$ cat config.mk
export PLATFORM = asap7
export DESIGN_NAME = eval_unit_arbiter_flat
export DESIGN_NICKNAME = d
export VERILOG_FILES = /design/src/rtl/eval_unit_arbiter_if.sv /design/src/rtl/eval_unit_arbiter.sv /design/src/flat_wrapper.sv
export SDC_FILE = /design/constraint.sdc
export NUM_CORES = 1
export LEC_CHECK = 0
export BUFFER_PORTS_ARGS = -buffer_cell BUFx2_ASAP7_75t_R
export CAP_MARGIN = 20
export CORE_MARGIN = 1.2
export CORE_UTILIZATION = 50
export CORNER = WC
export CTS_CLUSTER_SIZE = 25
export DETAILED_ROUTE_END_ITERATION = 8
export PLACE_DENSITY_LB_ADDON = 0.25
export SLEW_MARGIN = 20
export SYNTH_ARGS = -nofsm -noshare
export SYNTH_HDL_FRONTEND = slang
export SYNTH_SLANG_ARGS = --single-unit
export TNS_END_PERCENT = 20
$ cat constraint.sdc
# times in ps, capacitances in fF
create_clock -name clk -period 550 [get_ports clk]
set_clock_uncertainty 15 [all_clocks]
set_input_delay 27.5 -clock clk [delete_from_list [all_inputs] [get_ports clk]]
set_output_delay 27.5 -clock clk [all_outputs]
set_load 2 [all_outputs]
$ cat src/rtl/eval_unit_arbiter_if.sv
// Signal bundle between requesters, the shared 4-input function unit and the arbiter.
// slave is the arbiter side; master is the requester/unit side.
interface eval_unit_arbiter_if #(
   parameter int N_REQ = 4
) ();
   logic [N_REQ-1:0]   req;
   logic [4*N_REQ-1:0] opnd;
   logic [N_REQ-1:0]   ack;
   logic               result;
   logic               start;
   logic               sweep_done;
   logic [15:0]        tt;
   logic               busy;
   logic               a;
   logic               b;
   logic               c;
   logic               d;
   logic               f;

   modport slave (
      input  req, opnd, start, f,
      output ack, result, sweep_done, tt, busy, a, b, c, d
   );

   modport master (
      output req, opnd, start, f,
      input  ack, result, sweep_done, tt, busy, a, b, c, d
   );
endinterface

$ cat src/rtl/eval_unit_arbiter.sv
// Round-robin arbiter sharing one combinational 4-input Boolean unit among N_REQ
// requesters, plus a 16-code self-sweep that captures the unit's truth table.
module eval_unit_arbiter #(
   parameter int N_REQ = 4
) (
   input  logic               clk,
   input  logic               rst_n,
   eval_unit_arbiter_if.slave bus
);
   localparam int PW = (N_REQ > 1) ? $clog2(N_REQ) : 1;

   typedef enum logic [1:0] {IDLE, EVAL, SWEEP, DONE} state_t;

   state_t           state_reg, state_next;
   logic [3:0]       abcd_reg, abcd_next;
   logic [3:0]       idx_reg, idx_next;
   logic [PW-1:0]    ptr_reg, ptr_next;
   logic [PW-1:0]    win_reg, win_next;
   logic [N_REQ-1:0] ack_reg, ack_next;
   logic             result_reg, result_next;
   logic             done_reg, done_next;
   logic [15:0]      tt_reg, tt_next;

   logic [N_REQ-1:0] eligible;
   logic [3:0]       opnd_arr [N_REQ];
   logic             pick_valid;
   logic [PW-1:0]    pick_id;

   // A requester is masked while its ACK is high so a held REQ is not granted twice.
   genvar gi;
   generate
      for (gi = 0; gi < N_REQ; gi++) begin : g_req
         assign eligible[gi] = bus.req[gi] & ~ack_reg[gi];
         assign opnd_arr[gi] = bus.opnd[4*gi +: 4];
      end
   endgenerate

   always_comb begin
      int            cand;
      logic [PW-1:0] cand_id;
      pick_valid = 1'b0;
      pick_id    = '0;
      cand       = 0;
      cand_id    = '0;
      for (int off = 0; off < N_REQ; off++) begin
         cand = int'(ptr_reg) + off;
         if (cand >= N_REQ) cand = cand - N_REQ;
         cand_id = PW'(cand);
         if (!pick_valid && eligible[cand_id]) begin
            pick_valid = 1'b1;
            pick_id    = cand_id;
         end
      end
   end

   always_comb begin
      state_next  = state_reg;
      abcd_next   = abcd_reg;
      idx_next    = idx_reg;
      ptr_next    = ptr_reg;
      win_next    = win_reg;
      ack_next    = '0;
      result_next = result_reg;
      done_next   = 1'b0;
      tt_next     = tt_reg;
      case (state_reg)
         IDLE: begin
            if (bus.start) begin
               state_next = SWEEP;
               idx_next   = 4'd0;
               abcd_next  = 4'd0;
            end else if (pick_valid) begin
               state_next = EVAL;
               abcd_next  = opnd_arr[pick_id];
               win_next   = pick_id;
            end
         end
         EVAL: begin
            state_next        = IDLE;
            result_next       = bus.f;
            ack_next[win_reg] = 1'b1;
            ptr_next          = (win_reg == PW'(N_REQ - 1)) ? '0 : win_reg + PW'(1);
         end
         SWEEP: begin
            tt_next[idx_reg] = bus.f;
            if (idx_reg != 4'd15) begin
               idx_next  = idx_reg + 4'd1;
               abcd_next = idx_reg + 4'd1;
            end else begin
               state_next = DONE;
               done_next  = 1'b1;
            end
         end
         DONE: begin
            state_next = IDLE;
         end
         default: begin
            state_next = IDLE;
         end
      endcase
   end

   always_ff @(posedge clk or negedge rst_n) begin
      if (!rst_n) begin
         state_reg  <= IDLE;
         abcd_reg   <= '0;
         idx_reg    <= '0;
         ptr_reg    <= '0;
         win_reg    <= '0;
         ack_reg    <= '0;
         result_reg <= 1'b0;
         done_reg   <= 1'b0;
         tt_reg     <= '0;
      end else begin
         state_reg  <= state_next;
         abcd_reg   <= abcd_next;
         idx_reg    <= idx_next;
         ptr_reg    <= ptr_next;
         win_reg    <= win_next;
         ack_reg    <= ack_next;
         result_reg <= result_next;
         done_reg   <= done_next;
         tt_reg     <= tt_next;
      end
   end

   assign bus.a          = abcd_reg[3];
   assign bus.b          = abcd_reg[2];
   assign bus.c          = abcd_reg[1];
   assign bus.d          = abcd_reg[0];
   assign bus.ack        = ack_reg;
   assign bus.result     = result_reg;
   assign bus.sweep_done = done_reg;
   assign bus.tt         = tt_reg;
   assign bus.busy       = (state_reg != IDLE);
endmodule

$ cat src/flat_wrapper.sv
// flat-port wrapper written by rule: the top's interface ports become plain ports
module eval_unit_arbiter_flat 
#(
   parameter int N_REQ = 4
)
  (clk, rst_n, bus_req, bus_opnd, bus_start, bus_f, bus_ack, bus_result, bus_sweep_done, bus_tt, bus_busy, bus_a, bus_b, bus_c, bus_d);
  eval_unit_arbiter_if #(.N_REQ(N_REQ)) bus_i ();
  input  logic clk;
  input  logic rst_n;
  input wire logic [$bits(bus_i.req)-1:0] bus_req;
  input wire logic [$bits(bus_i.opnd)-1:0] bus_opnd;
  input wire logic [$bits(bus_i.start)-1:0] bus_start;
  input wire logic [$bits(bus_i.f)-1:0] bus_f;
  output wire logic [$bits(bus_i.ack)-1:0] bus_ack;
  output wire logic [$bits(bus_i.result)-1:0] bus_result;
  output wire logic [$bits(bus_i.sweep_done)-1:0] bus_sweep_done;
  output wire logic [$bits(bus_i.tt)-1:0] bus_tt;
  output wire logic [$bits(bus_i.busy)-1:0] bus_busy;
  output wire logic [$bits(bus_i.a)-1:0] bus_a;
  output wire logic [$bits(bus_i.b)-1:0] bus_b;
  output wire logic [$bits(bus_i.c)-1:0] bus_c;
  output wire logic [$bits(bus_i.d)-1:0] bus_d;
  assign bus_i.req = bus_req;
  assign bus_i.opnd = bus_opnd;
  assign bus_i.start = bus_start;
  assign bus_i.f = bus_f;
  assign bus_ack = bus_i.ack;
  assign bus_result = bus_i.result;
  assign bus_sweep_done = bus_i.sweep_done;
  assign bus_tt = bus_i.tt;
  assign bus_busy = bus_i.busy;
  assign bus_a = bus_i.a;
  assign bus_b = bus_i.b;
  assign bus_c = bus_i.c;
  assign bus_d = bus_i.d;
  eval_unit_arbiter #(.N_REQ(N_REQ)) u_core (.clk(clk), .rst_n(rst_n), .bus(bus_i));
endmodule
### Word level (Yosys, flattened, before mapping)

Index checks and enable logic that the tools add are counted.

| storage, ports and cells | value |
|---|---|
| input port bits | 24 |
| ROM bits | 0 |
| word-level logic and storage cells | 108 |
| output and inout bits | 27 |
| bits in registers | 36 |
| latch bits | 0 |
| memories | 0 |
| bits in writable memories | 0 |

| cells by class | value |
|---|---|
| $add $sub $neg | 9 |
| mux-type cells | 42 |
| equality and inequality tests | 9 |
| shift-type cells | 0 |
| divide/modulo/power cells | 0 |
| magnitude comparators | 13 |
| multiply operators | 0 |
| bitwise gates (word level) | 10 |
| reductions and logical operators | 16 |

Operator list:

| operator | number |
|---|---|
| $mux 4 | 7 |
| $mux 2 | 12 |
| $bwmux 16 | 1 |
| $pmux 4 s2 | 2 |
| $lt 2x3->1 const B | 5 |
| $ge 3x3->1 const B | 4 |
| $mux 1 | 12 |
| $reduce_and 3->1 | 3 |
| $bmux 1 s2 | 4 |
| $bmux 4 s2 | 1 |
| $sub 2x1->2 const B | 4 |
| $add 2x2->3 const B | 2 |
| $eq 2x2->1 const B | 3 |
| $pmux 2 s3 | 1 |
| $logic_and 1x1->1 | 5 |
| $lt 4x5->1 const B | 1 |
| $not 1->1 | 5 |
| $add 4x1->4 const B | 1 |
| $and 1x1->1 | 4 |
| $demux 1 s4 | 1 |
| $ge 4x1->1 const B | 1 |
| $ne 2x2->1 const B | 2 |
| $ne 4x4->1 const B | 1 |
| $reduce_bool 2->1 | 2 |
| 13 further kinds | 15 |

### Depth between registers and ports, before layout

Gate-level depths: netlist (run 1).

| logic depth | value |
|---|---|
| depth in word-level cells | 21 |
| mapped depth | 8 |
| mapped depth without buffers | 6 |

### Least setup slack after synthesis (run 1)

Ideal clock, no wire load.

| path | value |
|---|---|
| kind | flip-flop to flip-flop |
| from | reg u_core.ptr_reg[1] |
| to | reg u_core.abcd_reg[1] |
| cell stages (with the launch flop) | 8 |
| path buffers | 1 |
| path slack | 121.8 ps |
| library setup time | 36.1 ps |
| period minus slack after synthesis | 428.2 ps |
| arrival | 377.1 ps |
| data required time | 498.9 ps |
| cell sequence | DFFASRHQNx1 -> AND3x1 -> OA21x2 -> BUFx2 -> NOR3x2 -> AOI211x1 -> AOI21x1 -> AO221x1 |

| between the ends | value |
|---|---|
| longest elaborated chain between the ends | 21 |
| elaborated cells between the ends (all ways) | 46 |
| classes of those cells | 7 x add/sub; 4 x order compare; 1 x eq/ne; 26 x mux; 1 x bitwise; 7 x reduce/logical |

Ends and longest elaborated chain:

| element | RTL line | RTL |
|---|---|---|
| from (decl) | eval_unit_arbiter.sv:17 | `logic [PW-1:0] ptr_reg, ptr_next;` |
| from (signal assigned) | eval_unit_arbiter.sv:118 | `ptr_reg <= ptr_next;` |
| parallel branches: the longest is 21 deep, another holds $add 2x1->3 | n/a |  |
| to (signal assigned) | eval_unit_arbiter.sv:116 | `abcd_reg <= abcd_next;` |
| to (decl) | eval_unit_arbiter.sv:15 | `logic [3:0] abcd_reg, abcd_next;` |

Parallel ways; which one is timed is not known. The select of a mux whose other input is x is not followed.
A chain may end at the register's enable or synchronous reset.

### Final worst setup path (run 1)

Same ends and word-level chain as after synthesis.

==> results.py, run 1 <==
metrics = {
    "pwr": {
        "p_seq_share_pct": 32.2,
        "power.density_nw_per_um2": 8320,
        "power.total_mw": 0.324,
        "clkPwrFrac_pct": 10.4,
        "p_comb_share_pct": 57.3,
        "p_sw_share_pct": 42.1,
        "ir_drop_mv": 1.98,
        "p_int_mw": 0.188,
        "power_switching_mw": 0.137,
        "p_leak_nw": 356,
    },
    "detailed_routing": {
        "wirelength_um": 595,
        "vias": 2358,
        "dr.pass1.iters": 3,
        "via_per_inst": 6.12,
        "drt_iter0_drc": 60,
        "wl_per_cell_um": 1.55,
        "ant_nets": 0,
        "wl_m3_um": 287,
        "dr_wl_m4_um": 51,
        "wl_m2_um": 223,
        "drc": 0,
    },
    "layout": {
        "fin_area_um2": 39.0,
        "largest_register_ff_count": 16,
        "stdcell_count": 385,
        "diodes": 0,
        "postLayoutCoreUtil_pct": 65.9,
        "nets": 352,
        "syn_to_final_growth_pct": 25.4,
        "drive_gt1_share_pct": 32.2,
    },
    "placed_design": {
        "dp_hpwl_um": 451,
        "gp_congestion": 0.552,
        "dpl_cell_area_um2": 37.3,
        "dp_cells": 363,
        "portBuffers": 50,
    },
    "global_route": {
        "grt_max_degree": 29,
        "grt_pass1_wl_um": 998,
        "grt_pass1_vias": 2230,
        "grt_use_total_pct": 7.08,
        "grt.overflow.total": 0,
    },
    "critical_path": {
        "path_class": "reg2reg",
        "cp_slowest_stage_delay_ps": 127,
        "rr_worst_depth": 7,
        "crit_family": "simple AND/OR/NAND/NOR gates",
        "startpoint_type": "register",
        "r2r_setup_slack_ps": 34,
        "crit_fanout": 9,
        "arrival_ps": 574,
        "endpoint_kind": "register",
        "path_buf_inv": 2,
        "path_cells": "INVx1 -> AND3x1 -> NOR3x2 -> AOI211x1 -> AOI21x1 -> BUFx2 -> AO221x1",
        "rr_endpoint": "u_core.abcd_reg[1]",
        "path_depth": 7,
        "reg2reg_from": "u_core.ptr_reg[1]",
        "critPathRequiredTime_ps": 608,
        "crit_slowest_cell": "DFFASRHQNx1",
    },
    "cts": {
        "ctsHtreeMaxLevel": 2,
        "cts_tree": "done",
        "cts-root-buf": "BUFx2",
        "clockBufferDepth": 2,
        "cts_sinks": 36,
        "clk_pin_slew_worst_paths_ps": 49,
        "worstSkewPairLatency_ps": 77,
        "cts_made_buffers": 5,
    },
    "logic_synthesis": {
        "yosysTopAreaCell": "DFFASRHQNx1",
        "ys_warn_count": 1,
        "syn_area_um2": 31.1,
        "synth_comb_area_leader": "simple AND/OR/NAND/NOR gates",
        "postSynthAreaPerCell_um2": 0.136,
        "ys_seq_elements": 36,
        "synthAdderAreaFrac_pct": 0,
        "yosys.area_share.simple_pct": 24.9,
        "synth_cell_types": 30,
        "synth_cells": 228,
        "synth_xor_area_share_pct": 0.515,
        "synth.top_cells.by_area": "DFFASRHQNx1, AO21x1, INVx1, NAND2x1, AND3x1",
        "ys_seq_area_share_pct": 43.9,
        "synth_compound_area_share_pct": 22.1,
        "netlist.area_leader.share_pct": 43.9,
    },
    "die": {
        "fp.dieArea_um2": 106,
        "die_x_um": 10.3,
        "initial_core_util_pct": 52.6,
        "core_um2": 59.2,
        "ios": 51,
        "die_h_um": 10.3,
        "rows": 28,
    },
    "hold_path": {
        "min_path_type": "in2async",
    },
    "sta": {
        "maxSlewViolCount": 0,
        "worst_pin_slew_ps": 181,
        "period_share_pct": 93.9,
        "finalSetupViolCount": 0,
        "setup_tns_ps": 0,
        "slew_headroom_pct": 43.5,
        "hold_violations": 0,
        "fin_crit_ps": 516,
        "timing.fmax_mhz": 1940,
        "rsz0062_at_grt": "false",
    },
    "job": {
        "cap_violations": 0,
    },
    "status": {
        "status": "completed",
    },
}
per-stage QoR:
step	hold WS (ps)	setup slack [ps]
after floorplan	-15.7	122
after global placement	62.1	87.2
after detailed placement	63.1	77.7
after CTS	4.51	38.7
after global routing	5.87	16.2
final	2.63	33.5
power groups by stage:
stage | Combinational [mW] | Sequential [mW] | Clock (mW)
detailed placement | 0.181 | 0.106 | 0
global route | 0.197 | 0.106 | 0.0359
floorplan | 0.154 | 0.102 | 0
CTS | 0.187 | 0.105 | 0.0340
global placement | 0.179 | 0.106 | 0
finish | 0.186 | 0.105 | 0.0338
worst register-to-register path: stages (launching register included):
cell,delay [ps]
DFFASRHQNx1,127
INVx1,42
AND3x1,103
NOR3x2,86
AOI211x1,36
AOI21x1,22
BUFx2,38
AO221x1,43
cell families after synthesis:
kind of cell           after synthesis
flip-flops                          36
other                                1
XOR/XNOR                             1
AND/OR/NAND/NOR                     83
AO/OA/AOI/OAI                       58
buffers and inverters               49
per-layer routing:
layer | track usage [%] | vias to the layer above | part of all wire [%]
M7 | 0 | - | 0
M1 | - | 930 | -
M5 | 3.16 | 0 | 5.4
M4 | 2.08 | 41 | 8.6
M6 | 0 | 0 | 0
M3 | 13.7 | 132 | 48
M2 | 15.7 | 1255 | 37
repair_timing:
item | 4_1_cts | 5_1_grt
setup buffers | 0 | 0
hold buffers | 14 | 0
endpoints found under the setup margin | 0 | 0
hold endpoints to repair | 49 | 0
resized for setup | 0 | 0
cell type report:
| type | count | area [µm²] |
|---|---|---|
| fillers | 356 | 20.2 |
| multi-input cells | 142 | 14.8 |
| flip-flops and latches | 36 | 13.6 |
| tie cells | 36 | 1.57 |
| well taps | 56 | 1.63 |
| clock buffers | 8 | 0.685 |
| inverters | 38 | 1.66 |
| repair buffers | 69 | 5.03 |
synth_stat cells, drive strengths merged:
cell type and instances:
OR5 3, NAND2 19, NOR3 2, AOI21 4, AND3 18, INV 38
OA31 4, NOR2 9, AO221 2, AO32 3, DFFASRHQN 36, BUF 11
OA21 7, XOR2 1, OAI21 8, AND4 1, AND5 1, TIEHI 1
AO31 1, OR2 2, OR4 6, AO21 23, AOI22 2, AOI211 4
AND2 13, OR3 9
how the worst max path moves through the flow:
stage                               endpoint  slack [ps]              start
after detailed placement  u_core.abcd_reg[1]          78  u_core.ptr_reg[1]
after global routing      u_core.abcd_reg[1]          16  u_core.ptr_reg[1]
final                     u_core.abcd_reg[1]          34  u_core.ptr_reg[1]
after floorplan           u_core.abcd_reg[1]         122  u_core.ptr_reg[1]
after global placement    u_core.abcd_reg[1]          87  u_core.ptr_reg[1]
after CTS                 u_core.abcd_reg[1]          39  u_core.ptr_reg[1]
cell usage in the layout, fill, tap and decap left out, types with 4 or more instances in the layout:
cell type and n:
NOR2x1 9, AND2x2 13, DFFASRHQNx1 36, AOI21x1 4, OAI21x1 8, AO21x1 23
TIEHIx1 36, BUFx2 76, AND3x1 18, NAND2x1 19, AOI211x1 4, INVx1 38
OA31x2 4, OA21x2 7, OR3x1 9, OR4x1 6
Note: power is estimated with default switching activity, not from simulation.
==> inputs of run 2 (changes only) <==
--- a/config.mk
+++ b/config.mk
@@ -8,7 +8,7 @@
 export BUFFER_PORTS_ARGS = -buffer_cell BUFx2_ASAP7_75t_R
 export CAP_MARGIN = 20
 export CORE_MARGIN = 1.2
-export CORE_UTILIZATION = 50
+export CORE_UTILIZATION = 45
 export CORNER = WC
 export CTS_CLUSTER_SIZE = 25
 export DETAILED_ROUTE_END_ITERATION = 8
==> run 2 against run 1 <==
- global-route usage decreased by 0.19 points
- via count up 2.3%
- sequential cell count did not move
- hold slack gained 12 ps
- critical path type unchanged
- critical endpoint unchanged
- highest routed layer unchanged
==> results.py, run 2 (synthesis results as in run 1) <==
metrics = {
    "placed_design": {
        "dpl_cell_area_um2": 37.5,
        "dp_hpwl_um": 458,
        "gp_congestion": 0.553,
        "place_ws_ps": 77.2,
        "dp_cells": 368,
        "portBuffers": 50,
    },
    "detailed_routing": {
        "via_per_inst": 6.16,
        "wl_per_cell_um": 1.59,
        "vias": 2413,
        "ant_nets": 0,
        "drt_iter0_drc": 59,
        "dr.pass1.iters": 3,
        "drc": 0,
        "wirelength_um": 623,
    },
    "pwr": {
        "power_switching_mw": 0.138,
        "p_comb_share_pct": 57.4,
        "clkPwrFrac_pct": 10.5,
        "ir_drop_mv": 2.10,
        "p_leak_nw": 359,
        "p_sw_share_pct": 42.4,
        "power.density_nw_per_um2": 8280,
        "p_seq_share_pct": 32.1,
        "p_int_mw": 0.187,
    },
    "hold_path": {
        "min_path_type": "in2reg",
    },
    "layout": {
        "largest_register_ff_count": 16,
        "diodes": 0,
        "fin_area_um2": 39.4,
        "stdcell_count": 392,
        "final_cell_mix": "BUFx2, INVx1, DFFASRHQNx1, TIEHIx1, AO21x1",
        "final_common_cell": "BUFx2",
        "syn_to_final_growth_pct": 26.5,
        "postLayoutCoreUtil_pct": 58.8,
        "drive_gt1_share_pct": 32.8,
        "nets": 355,
    },
    "cts": {
        "cts_setup_buffers": 0,
        "cts_tree": "done",
        "clk_pin_slew_worst_paths_ps": 52,
        "cts_made_buffers": 5,
        "worstSkewPairLatency_ps": 79,
        "cts_sinks": 36,
        "clockBufferDepth": 2,
        "ctsHtreeMaxLevel": 2,
        "cts-root-buf": "BUFx2",
    },
    "die": {
        "die_x_um": 10.7,
        "fp.dieArea_um2": 115,
        "ios": 51,
        "initial_core_util_pct": 46.5,
        "rows": 30,
        "die_h_um": 10.7,
        "core_um2": 66.9,
    },
    "sta": {
        "fin_crit_ps": 522,
        "fin_ws_ps": 28.3,
        "period_share_pct": 94.9,
        "finalSetupViolCount": 0,
        "hold_violations": 0,
        "slew_headroom_pct": 36.5,
        "maxSlewViolCount": 0,
        "rsz0062_at_grt": "false",
        "timing.fmax_mhz": 1920,
        "worst_pin_slew_ps": 203,
        "setup_tns_ps": 0,
    },
    "job": {
        "cap_violations": 0,
    },
    "critical_path": {
        "cp_slowest_stage_delay_ps": 128,
        "arrival_ps": 579,
        "endpoint_kind": "register",
        "crit_fanout": 9,
        "path_class": "reg2reg",
        "path_cells": "INVx1 -> AND3x1 -> NOR3x2 -> AOI211x1 -> AOI21x1 -> BUFx2 -> AO221x1",
        "crit_slowest_cell": "DFFASRHQNx1",
        "startpoint_type": "register",
        "critPathRequiredTime_ps": 608,
    },
    "global_route": {
        "grt_pass1_wl_um": 1000,
        "grt_max_degree": 31,
        "grt_use_total_pct": 6.89,
        "grt_pass1_vias": 2262,
        "grt.overflow.total": 0,
    },
    "status": {
        "status": "completed",
    },
}
## run 2: changes by cell type in the layout (fill, tap and decap cells not counted)
cell,change
BUFx2,+2
INVx4,+1
## run 2: layer usage
| layer | share of wire, % | global-route usage [%] | wire length, µm | vias up |
|---|---|---|---|---|
| M1 | - | - | - | 937 |
| M5 | 5.6 | 3.20 | 35 | 0 |
| M3 | 47 | 13.2 | 295 | 146 |
| M4 | 9.3 | 2.22 | 58 | 37 |
| M2 | 37 | 15.1 | 233 | 1293 |
| M6 | 0 | 0 | 0 | 0 |
| M7 | 0 | 0 | 0 | - |
## run 2: path summary, 6_finish.rpt
kind	start	end	slack, ps	depth (start not counted)
min in group asynchronous	rst_n	u_core.win_reg[0]	17	5
min	bus_start	u_core.idx_reg[3]	15	4
max in group asynchronous	rst_n	u_core.bus.tt[15]	411	5
min reg2reg	u_core.bus.tt[10]	u_core.bus.tt[10]	86	2
max reg2reg	u_core.ptr_reg[1]	u_core.abcd_reg[1]	28	7
max	u_core.ptr_reg[1]	u_core.abcd_reg[1]	28	7
## run 2: critical path: cells and delay by family, from the launching register on
| kind | cells | cell delay, ps |
|---|---|---|
| AND/OR/NAND/NOR | 2 | 188 |
| buffers and inverters | 2 | 81 |
| AO/OA/AOI/OAI | 3 | 100 |
| flip-flops | 1 | 128 |
## run 2: area by class of cell
cell class                 instances  area [µm²]
tie                               36        1.57
clock buffer                       7       0.612
timing repair buffer              72        5.25
fill                             411        27.6
multi-input combinational        142        14.8
clock inverter                     1      0.0875
sequential                        36        13.6
tap                               60        1.75
inverter                          38        1.66
## run 2: metrics by stage
stage / hold WS, ps / power, mW
after floorplan: -15.7 / 0.255
after global placement: 62.8 / 0.286
after detailed placement: 62.8 / 0.288
after CTS: 10.5 / 0.327
after global routing: 10.6 / 0.340
final: 14.5 / 0.326
## run 2: what timing repair did
item,in CTS,in global routing
hold endpoints to repair,49,0
gates resized for setup,0,0
endpoints found under the setup margin,0,0
hold buffers,16,0
## run 2: power groups by stage
stage          registers [mW]  clock network (mW)  logic, mW
2_1_floorplan           0.102                   0      0.154
3_3_place_gp            0.106                   0      0.180
3_5_place_dp            0.106                   0      0.182
4_1_cts                 0.105              0.0347      0.188
5_1_grt                 0.107              0.0365      0.197
6_report                0.105              0.0343      0.187
==> inputs of run 3 (changes only) <==
==> constraint.sdc (replaced) <==
# times in ps, capacitances in fF
create_clock -name clk -period 550 [get_ports clk]
set_clock_uncertainty 15 [all_clocks]
set_input_delay 82.5 -clock clk [delete_from_list [all_inputs] [get_ports clk]]
set_output_delay 82.5 -clock clk [all_outputs]
set_load 2 [all_outputs]
==> run 3 against run 2 <==
- combinational power fell by 3%
- sequential cell count did not move
- first-iteration DRC count down 24%
- cell area shrank 2.0%
- global-route usage down 0.30 points
- fmax is 8.8% higher
- routed wire length decreased by 4.0%
- die area unchanged
- clock-buffer cell count unchanged
- total power shrank 0.76%
- final cell count fell by 3.6%
- clock power grew 9.9%
- critical endpoint unchanged
==> results.py, run 3 (synthesis results as in run 1) <==
metrics = {
    "status": {
        "status": "completed",
    },
    "cts": {
        "cts_tree": "done",
        "worstSkewPairLatency_ps": 78,
        "cts-root-buf": "BUFx2",
        "ctsHtreeMaxLevel": 2,
        "clockBufferDepth": 2,
        "clk_pin_slew_worst_paths_ps": 55,
        "cts_sinks": 36,
        "cts_setup_buffers": 0,
        "cts_made_buffers": 5,
    },
    "detailed_routing": {
        "drt_iter0_drc": 45,
        "wl_per_cell_um": 1.58,
        "wl_m2_um": 235,
        "ant_nets": 0,
        "dr.pass1.iters": 2,
        "vias": 2297,
        "wirelength_um": 598,
        "wl_m3_um": 276,
        "via_per_inst": 6.08,
        "dr_wl_m4_um": 51,
        "drc": 0,
    },
    "placed_design": {
        "gp_congestion": 0.549,
        "portBuffers": 50,
        "dp_cells": 367,
        "place_ws_ps": 78.4,
        "dp_hpwl_um": 455,
    },
    "layout": {
        "nets": 341,
        "largest_register_ff_count": 16,
        "syn_to_final_growth_pct": 24.0,
        "stdcell_count": 378,
        "drive_gt1_share_pct": 29.9,
        "fillers": 421,
        "diodes": 0,
        "final_common_cell": "BUFx2",
        "postLayoutCoreUtil_pct": 57.6,
        "final_cell_mix": "BUFx2, INVx1, DFFASRHQNx1, TIEHIx1, AO21x1",
    },
    "critical_path": {
        "critPathRequiredTime_ps": 609,
        "path_class": "reg2reg",
        "rr_endpoint": "u_core.abcd_reg[1]",
        "startpoint": "u_core.ptr_reg[1]",
        "endpoint": "u_core.abcd_reg[1]",
        "rr_worst_depth": 6,
        "crit_fanout": 9,
        "endpoint_kind": "register",
        "r2r_setup_slack_ps": 70,
        "startpoint_type": "register",
        "arrival_ps": 538,
        "reg2reg_from": "u_core.ptr_reg[1]",
    },
    "sta": {
        "slew_headroom_pct": 52.3,
        "fin_ws_ps": 70.5,
        "setup_tns_ps": 0,
        "hold_violations": 0,
        "period_share_pct": 87.2,
        "worst_pin_slew_ps": 153,
        "finalSetupViolCount": 0,
        "timing.fmax_mhz": 2090,
        "rsz0062_at_grt": "false",
        "maxSlewViolCount": 0,
        "fin_crit_ps": 480,
    },
    "die": {
        "core_um2": 66.9,
        "fp.dieArea_um2": 115,
        "die_h_um": 10.7,
        "ios": 51,
        "initial_core_util_pct": 46.5,
        "die_x_um": 10.7,
        "rows": 30,
    },
    "global_route": {
        "grt_pass1_vias": 2167,
        "grt_max_degree": 37,
        "grt.overflow.total": 0,
        "grt_use_total_pct": 6.59,
        "grt_pass1_wl_um": 968,
    },
    "pwr": {
        "power.density_nw_per_um2": 8380,
        "p_leak_nw": 351,
        "ir_drop_mv": 1.90,
    },
    "hold_path": {
        "min_path_type": "in2async",
    },
    "job": {
        "cap_violations": 0,
    },
}
-- run 3: repair_timing --
| item | 4_1_cts | 5_1_grt |
|---|---|---|
| setup endpoints to repair | 0 | 0 |
| hold buffers | 0 | 1 |
| endpoints found under the hold margin | 0 | 12 |
| gates resized for setup | 0 | 0 |
-- run 3: how the worst min path moves through the flow --
| stage | endpoint | from | cells after the start | slack (ps) |
|---|---|---|---|---|
| 2_1_floorplan | u_core.abcd_reg[0] | rst_n | 0 | 39 |
| 3_3_place_gp | u_core.bus.tt[2] | u_core.bus.tt[2] | 2 | 87 |
| 3_5_place_dp | u_core.bus.tt[3] | u_core.bus.tt[3] | 2 | 87 |
| 4_1_cts | u_core.state_reg[1] | bus_start | 2 | 23 |
| 5_1_grt | u_core.bus.tt[3] | rst_n | 2 | 7 |
| 6_report | u_core.bus.tt[3] | rst_n | 2 | 8 |
-- run 3: final cells by class --
| cell class | count | area (µm²) | area share [%] |
|---|---|---|---|
| inverter | 38 | 1.66 | 4.31 |
| tie | 36 | 1.57 | 4.08 |
| tap | 60 | 1.75 | 4.54 |
| clock inverter | 1 | 0.0729 | 0.189 |
| clock buffer | 7 | 0.714 | 1.85 |
| multi-input combinational | 142 | 14.8 | 38.3 |
| sequential | 36 | 13.6 | 35.4 |
| timing repair buffer | 58 | 4.37 | 11.3 |
-- run 3: worst max-delay path: stages, from the launching register on --
cell and delay (ps):
DFFASRHQNx1 126, INVx1 41, AND3x1 103, NOR3x2 82, AOI211x1 35, AOI21x1 21
AO221x1 50
-- run 3: layer usage --
layer / vias up / share of wire (%) / track usage (%)
M5: 0 / 5.9 / 2.90
M1: 908 / - / -
M2: 1230 / 39 / 14.9
M4: 35 / 8.5 / 2.08
M6: 0 / 0 / 0
M3: 124 / 46 / 12.5
M7: - / 0 / 0
-- run 3: per-stage QoR --
step / power [mW] / instance area, µm² / hold slack, ps
detailed placement: 0.287 / 37.4 / 87.1
finish: 0.323 / 38.6 / 8.30
floorplan: 0.255 / 32.6 / 39.3
global placement: 0.285 / 37.4 / 87.2
CTS: 0.324 / 38.2 / 22.8
global route: 0.338 / 38.6 / 7.05
-- run 3: where the power goes --
part	leakage (nW)	switching (mW)	internal (mW)
Clock	12.4	0.0203	0.0174
Sequential	77.4	0.0161	0.0884
Combinational	262	0.100	0.0808
